<file path="src/rtl/mem_pkg.sv">
// Shared RAM bus encoding and arbiter state types for the CPU, loader/DMA
// master and the instruction/data RAM.
package mem_pkg;

  localparam int ADDR_W = 9;
  localparam int DATA_W = 16;

  typedef enum logic [1:0] {
    MEM_NONE  = 2'b00,
    MEM_READ  = 2'b01,
    MEM_WRITE = 2'b10
  } mem_cmd_t;

  typedef enum logic [1:0] {
    IDLE = 2'b00,
    BUSY = 2'b01,
    RESP = 2'b10
  } arb_state_t;

  // Reserved encoding 2'b11 is never a request.
  function automatic logic cmd_valid(input logic [1:0] cmd);
    return (cmd == MEM_READ) || (cmd == MEM_WRITE);
  endfunction

endpackage

</file>
<file path="src/rtl/mem_arbiter_if.sv">
// Bundle of both requester ports plus the RAM-side lines owned by the arbiter.
interface mem_arbiter_if #(
  parameter int ADDR_W = mem_pkg::ADDR_W,
  parameter int DATA_W = mem_pkg::DATA_W
);

  logic [1:0]        req0_cmd;
  logic [ADDR_W-1:0] req0_addr;
  logic [DATA_W-1:0] req0_wdata;
  logic              gnt0;
  logic              done0;
  logic [DATA_W-1:0] rdata0;

  logic [1:0]        req1_cmd;
  logic [ADDR_W-1:0] req1_addr;
  logic [DATA_W-1:0] req1_wdata;
  logic              gnt1;
  logic              done1;
  logic [DATA_W-1:0] rdata1;

  logic [1:0]        mem_cmd;
  logic [ADDR_W-1:0] mem_addr;
  logic [DATA_W-1:0] mem_wdata;
  logic [DATA_W-1:0] mem_rdata;

  modport slave (
    input  req0_cmd, req0_addr, req0_wdata,
    input  req1_cmd, req1_addr, req1_wdata,
    input  mem_rdata,
    output gnt0, done0, rdata0,
    output gnt1, done1, rdata1,
    output mem_cmd, mem_addr, mem_wdata
  );

  modport master (
    output req0_cmd, req0_addr, req0_wdata,
    output req1_cmd, req1_addr, req1_wdata,
    output mem_rdata,
    input  gnt0, done0, rdata0,
    input  gnt1, done1, rdata1,
    input  mem_cmd, mem_addr, mem_wdata
  );

endinterface

</file>
<file path="src/rtl/rr_pick2.sv">
// Combinational two-way round-robin selector; the caller owns the
// last_grant history flop.
module rr_pick2 (
  input  logic [1:0] valid,
  input  logic       last_grant,
  output logic       winner,
  output logic       any_valid
);

  // A lone requester wins outright; a tie goes to whoever was not served last.
  always_comb begin
    winner    = 1'b0;
    any_valid = 1'b0;
    case (valid)
      2'b01: begin
        winner    = 1'b0;
        any_valid = 1'b1;
      end
      2'b10: begin
        winner    = 1'b1;
        any_valid = 1'b1;
      end
      2'b11: begin
        winner    = ~last_grant;
        any_valid = 1'b1;
      end
      default: begin
        winner    = 1'b0;
        any_valid = 1'b0;
      end
    endcase
  end

endmodule

</file>
<file path="src/rtl/mem_arbiter.sv">
// Round-robin arbiter sharing one fixed-latency RAM between the CPU
// (requester 0) and a secondary master (requester 1).
module mem_arbiter
  import mem_pkg::*;
#(
  parameter int ADDR_W       = mem_pkg::ADDR_W,
  parameter int DATA_W       = mem_pkg::DATA_W,
  parameter int READ_LATENCY = 1
) (
  input  logic         clk,
  input  logic         reset,
  mem_arbiter_if.slave bus
);

  localparam int               CNT_W    = (READ_LATENCY > 1) ? $clog2(READ_LATENCY) : 1;
  localparam logic [CNT_W-1:0] CNT_LOAD = CNT_W'(READ_LATENCY - 1);
  localparam logic [CNT_W-1:0] CNT_ZERO = {CNT_W{1'b0}};
  localparam logic [CNT_W-1:0] CNT_ONE  = CNT_W'(1);

  if (READ_LATENCY < 1) begin : g_bad_latency
    $error("mem_arbiter: READ_LATENCY must be 1 or more");
  end

  arb_state_t        state_r;
  logic [CNT_W-1:0]  cnt_r;
  logic              last_grant_r;
  logic              owner_r;
  mem_cmd_t          mem_cmd_r;
  logic [ADDR_W-1:0] mem_addr_r;
  logic [DATA_W-1:0] mem_wdata_r;
  logic              gnt0_r;
  logic              gnt1_r;
  logic              done0_r;
  logic              done1_r;
  logic [DATA_W-1:0] rdata0_r;
  logic [DATA_W-1:0] rdata1_r;

  logic [1:0]        valid_s;
  logic              winner_s;
  logic              any_valid_s;
  mem_cmd_t          sel_cmd_s;
  logic [ADDR_W-1:0] sel_addr_s;
  logic [DATA_W-1:0] sel_wdata_s;

  assign valid_s = {cmd_valid(bus.req1_cmd), cmd_valid(bus.req0_cmd)};

  rr_pick2 u_pick (
    .valid      (valid_s),
    .last_grant (last_grant_r),
    .winner     (winner_s),
    .any_valid  (any_valid_s)
  );

  // Route the winning requester's command, address and write data.
  always_comb begin
    sel_cmd_s   = MEM_NONE;
    sel_addr_s  = {ADDR_W{1'b0}};
    sel_wdata_s = {DATA_W{1'b0}};
    if (winner_s) begin
      sel_cmd_s   = mem_cmd_t'(bus.req1_cmd);
      sel_addr_s  = bus.req1_addr;
      sel_wdata_s = bus.req1_wdata;
    end else begin
      sel_cmd_s   = mem_cmd_t'(bus.req0_cmd);
      sel_addr_s  = bus.req0_addr;
      sel_wdata_s = bus.req0_wdata;
    end
  end

  // Arbitration FSM; every output is a flop so nothing is combinational from req inputs.
  always_ff @(posedge clk) begin
    if (reset) begin
      state_r      <= IDLE;
      cnt_r        <= CNT_ZERO;
      last_grant_r <= 1'b1;
      owner_r      <= 1'b0;
      mem_cmd_r    <= MEM_NONE;
      mem_addr_r   <= {ADDR_W{1'b0}};
      mem_wdata_r  <= {DATA_W{1'b0}};
      gnt0_r       <= 1'b0;
      gnt1_r       <= 1'b0;
      done0_r      <= 1'b0;
      done1_r      <= 1'b0;
      rdata0_r     <= {DATA_W{1'b0}};
      rdata1_r     <= {DATA_W{1'b0}};
    end else begin
      case (state_r)
        IDLE: begin
          done0_r <= 1'b0;
          done1_r <= 1'b0;
          if (any_valid_s) begin
            state_r      <= BUSY;
            owner_r      <= winner_s;
            last_grant_r <= winner_s;
            mem_cmd_r    <= sel_cmd_s;
            mem_addr_r   <= sel_addr_s;
            mem_wdata_r  <= sel_wdata_s;
            cnt_r        <= CNT_LOAD;
            gnt0_r       <= ~winner_s;
            gnt1_r       <= winner_s;
          end else begin
            mem_cmd_r <= MEM_NONE;
            gnt0_r    <= 1'b0;
            gnt1_r    <= 1'b0;
          end
        end
        BUSY: begin
          if (cnt_r == CNT_ZERO) begin
            state_r   <= RESP;
            mem_cmd_r <= MEM_NONE;
            done0_r   <= ~owner_r;
            done1_r   <= owner_r;
            // Writes take the same slot but leave the requester's read data alone.
            if (mem_cmd_r == MEM_READ) begin
              if (owner_r) begin
                rdata1_r <= bus.mem_rdata;
              end else begin
                rdata0_r <= bus.mem_rdata;
              end
            end
          end else begin
            cnt_r <= cnt_r - CNT_ONE;
          end
        end
        RESP: begin
          state_r <= IDLE;
          gnt0_r  <= 1'b0;
          gnt1_r  <= 1'b0;
          done0_r <= 1'b0;
          done1_r <= 1'b0;
        end
        default: begin
          state_r   <= IDLE;
          cnt_r     <= CNT_ZERO;
          mem_cmd_r <= MEM_NONE;
          gnt0_r    <= 1'b0;
          gnt1_r    <= 1'b0;
          done0_r   <= 1'b0;
          done1_r   <= 1'b0;
        end
      endcase
    end
  end

  assign bus.mem_cmd   = mem_cmd_r;
  assign bus.mem_addr  = mem_addr_r;
  assign bus.mem_wdata = mem_wdata_r;
  assign bus.gnt0      = gnt0_r;
  assign bus.gnt1      = gnt1_r;
  assign bus.done0     = done0_r;
  assign bus.done1     = done1_r;
  assign bus.rdata0    = rdata0_r;
  assign bus.rdata1    = rdata1_r;

endmodule

</file>
<file path="src/flat_wrapper.sv">
// flat-port wrapper written by rule: the top's interface ports become plain ports
module mem_arbiter_flat import mem_pkg::*;
#(
  parameter int ADDR_W       = mem_pkg::ADDR_W,
  parameter int DATA_W       = mem_pkg::DATA_W,
  parameter int READ_LATENCY = 1
)
  (clk, reset, bus_req0_cmd, bus_req0_addr, bus_req0_wdata, bus_req1_cmd, bus_req1_addr, bus_req1_wdata, bus_mem_rdata, bus_gnt0, bus_done0, bus_rdata0, bus_gnt1, bus_done1, bus_rdata1, bus_mem_cmd, bus_mem_addr, bus_mem_wdata);
  mem_arbiter_if #(.ADDR_W(ADDR_W), .DATA_W(DATA_W)) bus_i ();
  input  logic clk;
  input  logic reset;
  input wire logic [$bits(bus_i.req0_cmd)-1:0] bus_req0_cmd;
  input wire logic [$bits(bus_i.req0_addr)-1:0] bus_req0_addr;
  input wire logic [$bits(bus_i.req0_wdata)-1:0] bus_req0_wdata;
  input wire logic [$bits(bus_i.req1_cmd)-1:0] bus_req1_cmd;
  input wire logic [$bits(bus_i.req1_addr)-1:0] bus_req1_addr;
  input wire logic [$bits(bus_i.req1_wdata)-1:0] bus_req1_wdata;
  input wire logic [$bits(bus_i.mem_rdata)-1:0] bus_mem_rdata;
  output wire logic [$bits(bus_i.gnt0)-1:0] bus_gnt0;
  output wire logic [$bits(bus_i.done0)-1:0] bus_done0;
  output wire logic [$bits(bus_i.rdata0)-1:0] bus_rdata0;
  output wire logic [$bits(bus_i.gnt1)-1:0] bus_gnt1;
  output wire logic [$bits(bus_i.done1)-1:0] bus_done1;
  output wire logic [$bits(bus_i.rdata1)-1:0] bus_rdata1;
  output wire logic [$bits(bus_i.mem_cmd)-1:0] bus_mem_cmd;
  output wire logic [$bits(bus_i.mem_addr)-1:0] bus_mem_addr;
  output wire logic [$bits(bus_i.mem_wdata)-1:0] bus_mem_wdata;
  assign bus_i.req0_cmd = bus_req0_cmd;
  assign bus_i.req0_addr = bus_req0_addr;
  assign bus_i.req0_wdata = bus_req0_wdata;
  assign bus_i.req1_cmd = bus_req1_cmd;
  assign bus_i.req1_addr = bus_req1_addr;
  assign bus_i.req1_wdata = bus_req1_wdata;
  assign bus_i.mem_rdata = bus_mem_rdata;
  assign bus_gnt0 = bus_i.gnt0;
  assign bus_done0 = bus_i.done0;
  assign bus_rdata0 = bus_i.rdata0;
  assign bus_gnt1 = bus_i.gnt1;
  assign bus_done1 = bus_i.done1;
  assign bus_rdata1 = bus_i.rdata1;
  assign bus_mem_cmd = bus_i.mem_cmd;
  assign bus_mem_addr = bus_i.mem_addr;
  assign bus_mem_wdata = bus_i.mem_wdata;
  mem_arbiter #(.ADDR_W(ADDR_W), .DATA_W(DATA_W), .READ_LATENCY(READ_LATENCY)) u_core (.clk(clk), .reset(reset), .bus(bus_i));
endmodule
</file>
<file path="config.mk">
export PLATFORM = asap7
export DESIGN_NAME = mem_arbiter_flat
export DESIGN_NICKNAME = d
export VERILOG_FILES = /design/src/rtl/mem_pkg.sv /design/src/rtl/mem_arbiter_if.sv /design/src/rtl/rr_pick2.sv /design/src/rtl/mem_arbiter.sv /design/src/flat_wrapper.sv
export SDC_FILE = /design/constraint.sdc
export NUM_CORES = 1
export LEC_CHECK = 0
export BUFFER_PORTS_ARGS = -buffer_cell BUFx2_ASAP7_75t_R
export CAP_MARGIN = 25
export CORE_UTILIZATION = 50
export CORNER = BC
export CTS_BUF_LIST = BUFx16f_ASAP7_75t_R
export CTS_CLUSTER_DIAMETER = 30
export DETAILED_ROUTE_END_ITERATION = 8
export PLACE_DENSITY_LB_ADDON = 0.12
export SYNTH_ARGS = -nofsm -noshare
export SYNTH_HDL_FRONTEND = slang
export SYNTH_SLANG_ARGS = --single-unit
</file>
<file path="constraint.sdc">
# times in ps, capacitances in fF
create_clock -name clk -period 230 [get_ports clk]
set_clock_uncertainty 10 [all_clocks]
set_input_delay 0 -clock clk [delete_from_list [all_inputs] [get_ports clk]]
set_output_delay 0 -clock clk [all_outputs]
set_load 2 [all_outputs]
</file>
* Word-level counts from Yosys, hierarchy flattened
Index checks and enable logic that the tools add are counted.
** Storage, ports and cells
- Register bits after elaboration :: 68
** Operators by class
- Add/subtract/negate cells :: 1
- Equal/unequal tests :: 12
- Muxes and demuxes :: 18
- Bitwise gates (word level) :: 6
- Reductions and logical operators :: 11
** Operator list (count)
- 16-bit two-way mux :: 1
- 2-bit by 1-bit == test with 1-bit output (second input constant) :: 5
- 2-bit == test (second input constant) :: 5
- 2-bit two-way mux :: 5
- 9-bit two-way mux :: 1
- 2-bit AND reduction :: 4
- 4-bit AND reduction :: 2
- 1-bit inverter :: 6
- 1-bit one-hot mux with 2 select lines :: 3
- 2-bit one-hot mux with 3 select lines :: 1
- 1-bit two-way mux :: 5
- 2-bit one-hot mux with 2 select lines :: 1
- 1-bit one-hot mux with 3 select lines :: 1
- 3-bit OR reduction :: 1
- 2-bit zero test :: 1
- 1-bit logical OR :: 2
- 2-bit by 1-bit inequality test with 1-bit output (second input constant) :: 1
- 2-bit inequality test (second input constant) :: 1
- 2-bit OR reduction :: 1
- 1-bit subtractor (second input constant) :: 1

* Longest topological paths before layout
Gate-level depths: netlist (run 1).
- Word-level depth :: 7
- Gate-level depth with buffers :: 6
- Mapped depth without buffers :: 4

* By module
From an unflattened synthesis (run 1), not the netlist that was laid out.
** Unflattened totals
- Cells, all modules :: 355
- Area, all modules :: 44.002 sq um
** By module, submodules not included
- mem_arbiter :: times used 1, cells each 352, area each 43.740 sq um, seq. area each 19.537 sq um
- rr_pick2 :: times used 1, cells each 3, area each 0.262 sq um, seq. area each 0.000 sq um

* Worst setup path after synthesis (run 1)
Ideal clock, no wire load.
- Kind :: reg-to-reg
- Start :: register u_core.state_r[1]
- End :: register u_core.rdata0_r[11] (netlist: u_core.bus.rdata0[11])
- Setup time :: 15.2 ps
- Arrival time :: 154.0 ps
- Data required time :: 204.8 ps
- Slack :: 50.8 ps
- Stages on the path, launching flop included :: 7
- Path buffers :: 2
- Path through :: DFFHQNx1 -> INVx1 -> OR5x1 -> BUFx2 -> BUFx4f -> NAND2x1 -> OA211x2
** Between the ends
- Longest elaborated chain between the ends :: 2
** RTL lines
- start: declaration :: line mem_arbiter.sv:24 : arb_state_t state_r;
- start signal: assignment :: line mem_arbiter.sv:73 : state_r <= IDLE;
- start signal: assignment :: line mem_arbiter.sv:92 : state_r <= BUSY;
- start signal: assignment :: line mem_arbiter.sv:109 : state_r <= RESP;
- 2-bit by 1-bit == test with 1-bit output :: line mem_arbiter.sv:87 : case (state_r)
- 4-bit AND reduction (no source line)
- end signal: assignment :: line mem_arbiter.sv:84 : rdata0_r <= {DATA_W{1'b0}};
- end signal: assignment :: line mem_arbiter.sv:118 : rdata0_r <= bus.mem_rdata;
- end: declaration :: line mem_arbiter.sv:35 : logic [DATA_W-1:0] rdata0_r;
Every way passes these cells.
A chain may end at the register's enable or synchronous reset.

* Final worst setup path (run 1)
- Start :: register u_core.state_r[0]
- End :: register u_core.mem_wdata_r[14] (netlist: u_core.bus.mem_wdata[14])
** Between the ends
- Longest elaborated chain between the ends :: 2
** RTL lines
- 2-bit zero test :: line mem_arbiter.sv:87
- 2-bit AND reduction (no source line)
- end signal: assignment :: line mem_arbiter.sv:79 : mem_wdata_r <= {DATA_W{1'b0}};
- end signal: assignment :: line mem_arbiter.sv:97 : mem_wdata_r <= sel_wdata_s;
- end: declaration :: line mem_arbiter.sv:30 : logic [DATA_W-1:0] mem_wdata_r;
Every way passes these cells.

==> flow_metrics.env, run 1 <==
export IMPL_yosysTopAreaCellShare_pct=44.3
export IMPL_max_slew_margin_pct=77.0
export IMPL_post_route_period_util_pct=94.9
export IMPL_io_pins=135
export IMPL_synth_comb_area_leader="compound AO/OA/AOI/OAI gates"
export IMPL_hold_violations=0
export IMPL_port_buffers=134
export IMPL_dp_cells=536
export IMPL_power_leakage_nw=44.0
export IMPL_synth_top_flop_cell="DFFHQNx1"
export IMPL_ys_seq_area_share_pct=44.3
export IMPL_synthTopCellsByArea="DFFHQNx1 44%, OA211x2 15%, NAND2x1 11%"
export IMPL_required_ps=250
export IMPL_dp_hpwl_um=663
export IMPL_crit_top_cell="AO21x1"
export IMPL_rows=34
export IMPL_worst_r2r_path_depth=6
export IMPL_drv_cap=0
export IMPL_power_mw=1.55
export IMPL_async_flop_share_pct=0
export IMPL_syn_inst=352
export IMPL_firstDrtPassIters=3
export IMPL_synth_nets=424
export IMPL_synth_adder_area_share_pct=0
export IMPL_slowest_delay_ps=51
export IMPL_fin_nets=704
export IMPL_clk_latency_ps=36
export IMPL_place_congestion=0.530
export IMPL_min_path_cells=4
export IMPL_seqPwrFrac_pct=34.6
export IMPL_tns_ps=0
export IMPL_outcome="finished clean"
export IMPL_yosys_warnings=1
export IMPL_multi_input_area_um2=19.0
export IMPL_cellInternalPower_mw=1.15
export IMPL_dieWidth_um=11.4
export IMPL_p_per_area_mw_per_mm2=22400
export IMPL_viasPerCell=5.74
export IMPL_synth_compound_area_share_pct=23.8
export IMPL_area_growth_pct=56.6
export IMPL_worst_r2r_startpoint="u_core.state_r[0]"
export IMPL_drive_above_1_share_pct=62.6
export IMPL_cts_buffer_depth=2
export IMPL_crit_family="compound AO/OA/AOI/OAI gates"
export IMPL_drt_total_wl_mm=1.10
export IMPL_numCtsBuffers=9
export IMPL_grt_pass1_wl_mm=1.64
export IMPL_cp_max_fo=46
export IMPL_end_kind="register"
export IMPL_fmax_ghz=4.58
export IMPL_cts_root_buffer="BUFx16f"
export IMPL_num_antenna_cells=0
export IMPL_p_sw_mw=0.392
export IMPL_p_comb_share_pct=23.8
export IMPL_path_buf_inv=2
export IMPL_grt_max_degree=47
export IMPL_hold_start="bus_req0_wdata[11]"
export IMPL_drcViolationCount=0
export IMPL_drt_iter0_drc=65
export IMPL_hold_ws_ps=0.875
export IMPL_clk_pin_slew_ps=8
export IMPL_path_cells="NAND2x1 -> AO21x1 -> BUFx6f -> AO21x1 -> OA211x2 -> BUFx2"
export IMPL_syn_area_um2=44.1
export IMPL_worst_pin_slew_ps=73.5
export IMPL_layout_cells_non_filler=705
export IMPL_die_area_um2=130
export IMPL_grt_usage_pct=9.93
export IMPL_grt_setup_unrepaired="false"
export IMPL_p_clk_share_pct=41.7
export IMPL_hp_class="in2reg"
export IMPL_max_vdd_ir_drop_uv=7540
export IMPL_vias=4050
export IMPL_p_sw_share_pct=25.3
export IMPL_htreeDepth=3
export IMPL_grt_ovfl_total=0
export IMPL_setup_viol=0
export IMPL_regArea_um2=19.5
export IMPL_clock_sinks=67
export IMPL_drv_slew=0
export IMPL_cp_num_cells=6
export IMPL_ys_seq_elements=67
export IMPL_core_um2=85.8
export IMPL_die_h_um=11.4
export IMPL_min_period_ps=218
export IMPL_synthXorXnorAreaFrac_pct=1.12
export IMPL_crit_type="reg2reg"
export IMPL_avgSynthCellArea_um2=0.125
export IMPL_cp_data_arrival_time_ps=238
export IMPL_wire_per_inst_um=1.55
export IMPL_fillCellCount=383
export IMPL_cpMaxStageDelayCell="DFFHQNx1"
export IMPL_hold_end="u_core.bus.mem_wdata[11]"
export IMPL_rr_endpoint="u_core.bus.mem_wdata[14]"
export IMPL_ys_types=26
export IMPL_synth_simple_area_share_pct=18.2
export IMPL_cts_tree="built"
export IMPL_start_util_pct=51.4
export IMPL_r2r_slack_ps=12
export IMPL_grt_pass1_vias=3808
export IMPL_yosysTopAreaCell="DFFHQNx1"
export IMPL_cts_resized=0
export IMPL_detail_route_antenna_nets=0
export IMPL_startpoint_type="register"
export IMPL_cts_setup_buffers=0
export IMPL_final_util_pct=80.6
[routing by layer]
layer	wire, um	track usage (%)
M2	362	20.2
M5	82	5.07
M3	537	19.5
M6	0	0
M7	0	0
M4	113	3.96
[final cells by class]
cell class	count	share of cell area, %
Timing Repair Buffer	294	31.3
Clock buffer	11	5.11
Tap cell	68	2.87
Sequential cell	67	28.3
Multi-Input combinational cell	190	27.5
Inverter	70	4.45
Clock inverter	5	0.401
[layout by cell type (no fill, tap or decap)]
master    count
BUFx16f      11
AOI211x1      1
AO21x1       29
NAND2x1      56
OR3x1         1
AO32x1        2
XNOR2x2       1
NOR2x1        3
OA21x2        1
BUFx6f        2
OA211x2      57
INVx1        70
AND4x1        1
AO22x1        3
XNOR2x1       1
OAI21x1       1
BUFx2       287
INVx2         5
AND3x1        1
XOR2x2        1
OR2x2         1
DFFHQNx1     67
AO22x2        2
AND2x2       26
OR5x1         2
BUFx3         5
[kinds of logic (layout without fill, tap and decap cells)]
kind of cell / Yosys count / after routing
compound gates: 96 / 96
flops: 67 / 67
simple gates: 91 / 91
xor+xnor: 3 / 3
buf+inv: 95 / 380
[repair_timing]
action,CTS,global route
hold buffers,112,41
endpoints found under the setup margin,0,0
endpoints found under the hold margin,62,26
[flip-flops by register name (all words and copies together), names as in the netlist]
| register | count |
|---|---|
| u_core.state_r | 2 |
| u_core.last_grant_r | 1 |
| u_core.bus.mem_cmd | 2 |
| u_core.bus.rdata0 | 16 |
| u_core.owner_r | 1 |
| u_core.bus.gnt1 | 1 |
| u_core.bus.mem_wdata | 16 |
| u_core.bus.rdata1 | 16 |
| u_core.bus.done1 | 1 |
| u_core.bus.done0 | 1 |
| u_core.bus.gnt0 | 1 |
| u_core.bus.mem_addr | 9 |
[power groups by stage]
stage	registers (mW)	logic, mW	clock network [mW]
2_1_floorplan	0.541	0.225	0
3_3_place_gp	0.544	0.287	0
3_5_place_dp	0.544	0.289	0
4_1_cts	0.535	0.341	0.647
5_1_grt	0.537	0.385	0.659
6_report	0.535	0.368	0.644
[how the worst max path moves through the flow]
stage	endpoint	slack (ps)	start
2_1_floorplan	u_core.bus.rdata0[11]	51	u_core.state_r[1]
3_3_place_gp	u_core.bus.mem_wdata[14]	37	u_core.state_r[1]
3_5_place_dp	u_core.bus.mem_wdata[12]	32	u_core.state_r[1]
4_1_cts	u_core.bus.mem_wdata[5]	23	u_core.state_r[1]
5_1_grt	u_core.bus.mem_wdata[5]	5	u_core.state_r[1]
6_report	u_core.bus.mem_wdata[14]	12	u_core.state_r[0]
[worst reg2reg max path, stage by stage, from the launching register on]
cell and delay (ps):
DFFHQNx1 51, NAND2x1 15, AO21x1 31, BUFx6f 32, AO21x1 39, OA211x2 22, BUFx2 14
[cell usage after synthesis, types with 2 or more instances]
master,n
NOR2x1,3
NAND2x1,56
AO21x1,29
AO32x1,2
DFFHQNx1,67
OR5x1,2
BUFx2,9
BUFx4f,4
OA211x2,57
BUFx3,7
AND2x2,26
AO22x1,3
AO22x2,2
INVx1,69
BUFx6f,5
[through the flow]
| step | cell area [um^2] | setup WS (ps) |
|---|---|---|
| after global placement | 54.1 | 37.2 |
| final | 69.1 | 11.8 |
| after detailed placement | 54.1 | 32.2 |
| after floorplan | 44.1 | 50.8 |
| after CTS | 66.1 | 22.6 |
| after global routing | 69.1 | 5.14 |
No activity file was read; power rests on OpenSTA's default activity.
==> run 2, diff against run 1 <==
ABC_AREA = 1   (was default)
CORE_UTILIZATION = 51   (was 50)
==> flow_metrics.env, run 2 <==
export IMPL_outcome="finished clean"
export IMPL_syn_area_um2=54.1
export IMPL_dr_wl_m4_um=137
export IMPL_yosysMostFrequentCell="INVx1"
export IMPL_port_buffers=134
export IMPL_drive_above_1_share_pct=48.8
export IMPL_start_util_pct=52.8
export IMPL_syn_inst=470
export IMPL_synthTopCellsByArea="DFFHQNx1 36%, OAI21x1 13%, AOI21x1 11%"
export IMPL_drt_total_wl_mm=1.22
export IMPL_rows=37
export IMPL_area_growth_pct=49.2
export IMPL_grt_usage_pct=9.98
export IMPL_worst_pin_slew_ps=91.9
export IMPL_mostFrequentLayoutCells="308 x BUFx2, 126 x INVx1, 67 x DFFHQNx1"
export IMPL_hold_start="reset"
export IMPL_drt_iter0_drc=53
export IMPL_seqPwrFrac_pct=32.7
export IMPL_dp_hpwl_um=778
export IMPL_wl_m2_um=408
export IMPL_drv_slew=0
export IMPL_min_period_ps=210
export IMPL_num_antenna_cells=0
export IMPL_wire_per_inst_um=1.43
export IMPL_cts_buffer_depth=2
export IMPL_rr_endpoint="u_core.bus.mem_wdata[5]"
export IMPL_p_per_area_mw_per_mm2=19400
export IMPL_hold_ws_ps=0.446
export IMPL_cp_max_fo=27
export IMPL_crit_path_end="u_core.bus.mem_wdata[5]"
export IMPL_clk_pin_slew_ps=8
export IMPL_worst_r2r_startpoint="u_core.state_r[1]"
export IMPL_grt_ovfl_total=0
export IMPL_p_sw_mw=0.459
export IMPL_grt_max_degree=33
export IMPL_core_um2=102
export IMPL_grt_pass1_vias=4742
export IMPL_startpoint_type="register"
export IMPL_cellInternalPower_mw=1.10
export IMPL_dieWidth_um=12.3
export IMPL_final_util_pct=78.7
export IMPL_tns_ps=0
export IMPL_post_route_period_util_pct=91.5
export IMPL_synth_top_flop_cell="DFFHQNx1"
export IMPL_fin_nets=846
export IMPL_yosys_warnings=1
export IMPL_grt_setup_unrepaired="false"
export IMPL_viasPerCell=5.56
export IMPL_cts_tree="built"
export IMPL_end_kind="register"
export IMPL_ys_types=20
export IMPL_detail_route_antenna_nets=0
export IMPL_power_leakage_nw=48.4
export IMPL_cpMaxStageDelayCell="DFFHQNx1"
export IMPL_critPathLaunch="u_core.state_r[1]"
export IMPL_p_comb_share_pct=29.0
export IMPL_hp_class="in2reg"
export IMPL_vias=4738
export IMPL_cts_setup_buffers=0
export IMPL_drcViolationCount=0
export IMPL_path_cells="AND2x2 -> OAI21x1 -> INVx5 -> OAI21x1 -> BUFx2 -> AOI21x1 -> BUFx2"
export IMPL_max_vdd_ir_drop_uv=10200
export IMPL_place_area_um2=64.5
export IMPL_hold_violations=0
export IMPL_io_pins=135
export IMPL_routed_wl_m3_um=609
export IMPL_max_slew_margin_pct=71.3
export IMPL_synthTopCellsByCount="124 x INVx1, 67 x DFFHQNx1, 62 x OAI21x1"
export IMPL_avgSynthCellArea_um2=0.115
export IMPL_clock_sinks=67
export IMPL_required_ps=247
export IMPL_slowest_delay_ps=44
export IMPL_ys_seq_area_share_pct=36.1
export IMPL_setup_viol=0
export IMPL_die_h_um=12.3
export IMPL_cp_data_arrival_time_ps=227
export IMPL_die_area_um2=151
export IMPL_drv_cap=0
export IMPL_r2r_slack_ps=20
export IMPL_crit_type="reg2reg"
export IMPL_synth_nets=542
export IMPL_fillCellCount=514
export IMPL_ys_seq_elements=67
export IMPL_numCtsBuffers=9
export IMPL_cts_root_buffer="BUFx16f"
export IMPL_yosysTopAreaCellShare_pct=36.1
export IMPL_place_congestion=0.500
export IMPL_worst_r2r_path_depth=7
export IMPL_p_sw_share_pct=29.4
export IMPL_regArea_um2=19.5
export IMPL_multi_input_area_um2=26.4
export IMPL_grt_pass1_wl_mm=1.99
export IMPL_fin_area_um2=80.7
export IMPL_async_flop_share_pct=0
export IMPL_yosysTopAreaCell="DFFHQNx1"
export IMPL_firstDrtPassIters=3
export IMPL_p_clk_share_pct=38.3
export IMPL_fmax_ghz=4.75
export IMPL_htreeDepth=3
export IMPL_layout_commonest_cell="BUFx2"
export IMPL_clk_latency_ps=36
## run 2: cell count changes after synthesis, sizes merged, moves of 29 or more
cell   delta
OA211    -57
INV      +55
NOR2     +59
AO21     -29
AOI21    +53
OAI21    +61
## run 2: area by class of cell
class                      count  area share, %
tap                           74           2.67
clock buffer                  10           3.98
sequential                    67           24.2
inverter                     125           6.85
timing repair buffer         318           29.2
multi-input combinational    253           32.8
clock inverter                 5          0.325
## run 2: metrics by stage
| stage | power (mW) | setup slack (ps) | cells |
|---|---|---|---|
| floorplan | 0.809 | 51.3 | 470 |
| global placement | 0.873 | 35.1 | 663 |
| detailed placement | 0.875 | 31.0 | 663 |
| CTS | 1.54 | 22.1 | 814 |
| global route | 1.60 | 12.0 | 852 |
| finish | 1.56 | 19.7 | 852 |
## run 2: worst min-delay path by stage
stage                          endpoint  slack [ps]  cells after the start
4_1_cts        u_core.bus.mem_wdata[15]         -19                      5
3_5_place_dp      u_core.bus.rdata1[12]           9                      3
3_3_place_gp       u_core.bus.rdata0[1]           8                      3
6_report                u_core.bus.gnt1         0.4                      3
5_1_grt                 u_core.bus.gnt1           1                      3
2_1_floorplan     u_core.bus.mem_cmd[0]          -9                      2
## run 2: kinds of logic after synthesis
kind of cell	synth area share (%)
AND/OR/NAND/NOR	22.7
AO/OA/AOI/OAI	25.3
buffers and inverters	15.0
XOR/XNOR	0.890
flip-flops	36.1
## run 2: routing by layer
layer,GRT usage [%],part of all wire (%),vias to the layer above
M5,3.88,5.5,0
M3,21.5,50,267
M1,-,-,1995
M7,0,0,-
M6,0,0,0
M4,4.07,11,74
M2,19.0,33,2402
## run 2: timing repair
action	CTS	global route
hold endpoints to repair	61	11
gates resized for setup	0	0
hold buffers	136	38
setup endpoints to repair	0	0
## run 2: worst max-delay path, delay by kind of cell (launching register included)
family / cells / cell delay [ps]
compound gates: 3 / 48
flops: 1 / 44
buf+inv: 3 / 72
simple gates: 1 / 20
## run 2: power by group through the flow
stage               clock (mW)  combinational (mW)  sequential [mW]
finish                   0.598               0.453            0.511
global route             0.616               0.475            0.512
CTS                      0.600               0.426            0.511
detailed placement           0               0.355            0.520
global placement             0               0.353            0.520
floorplan                    0               0.289            0.519
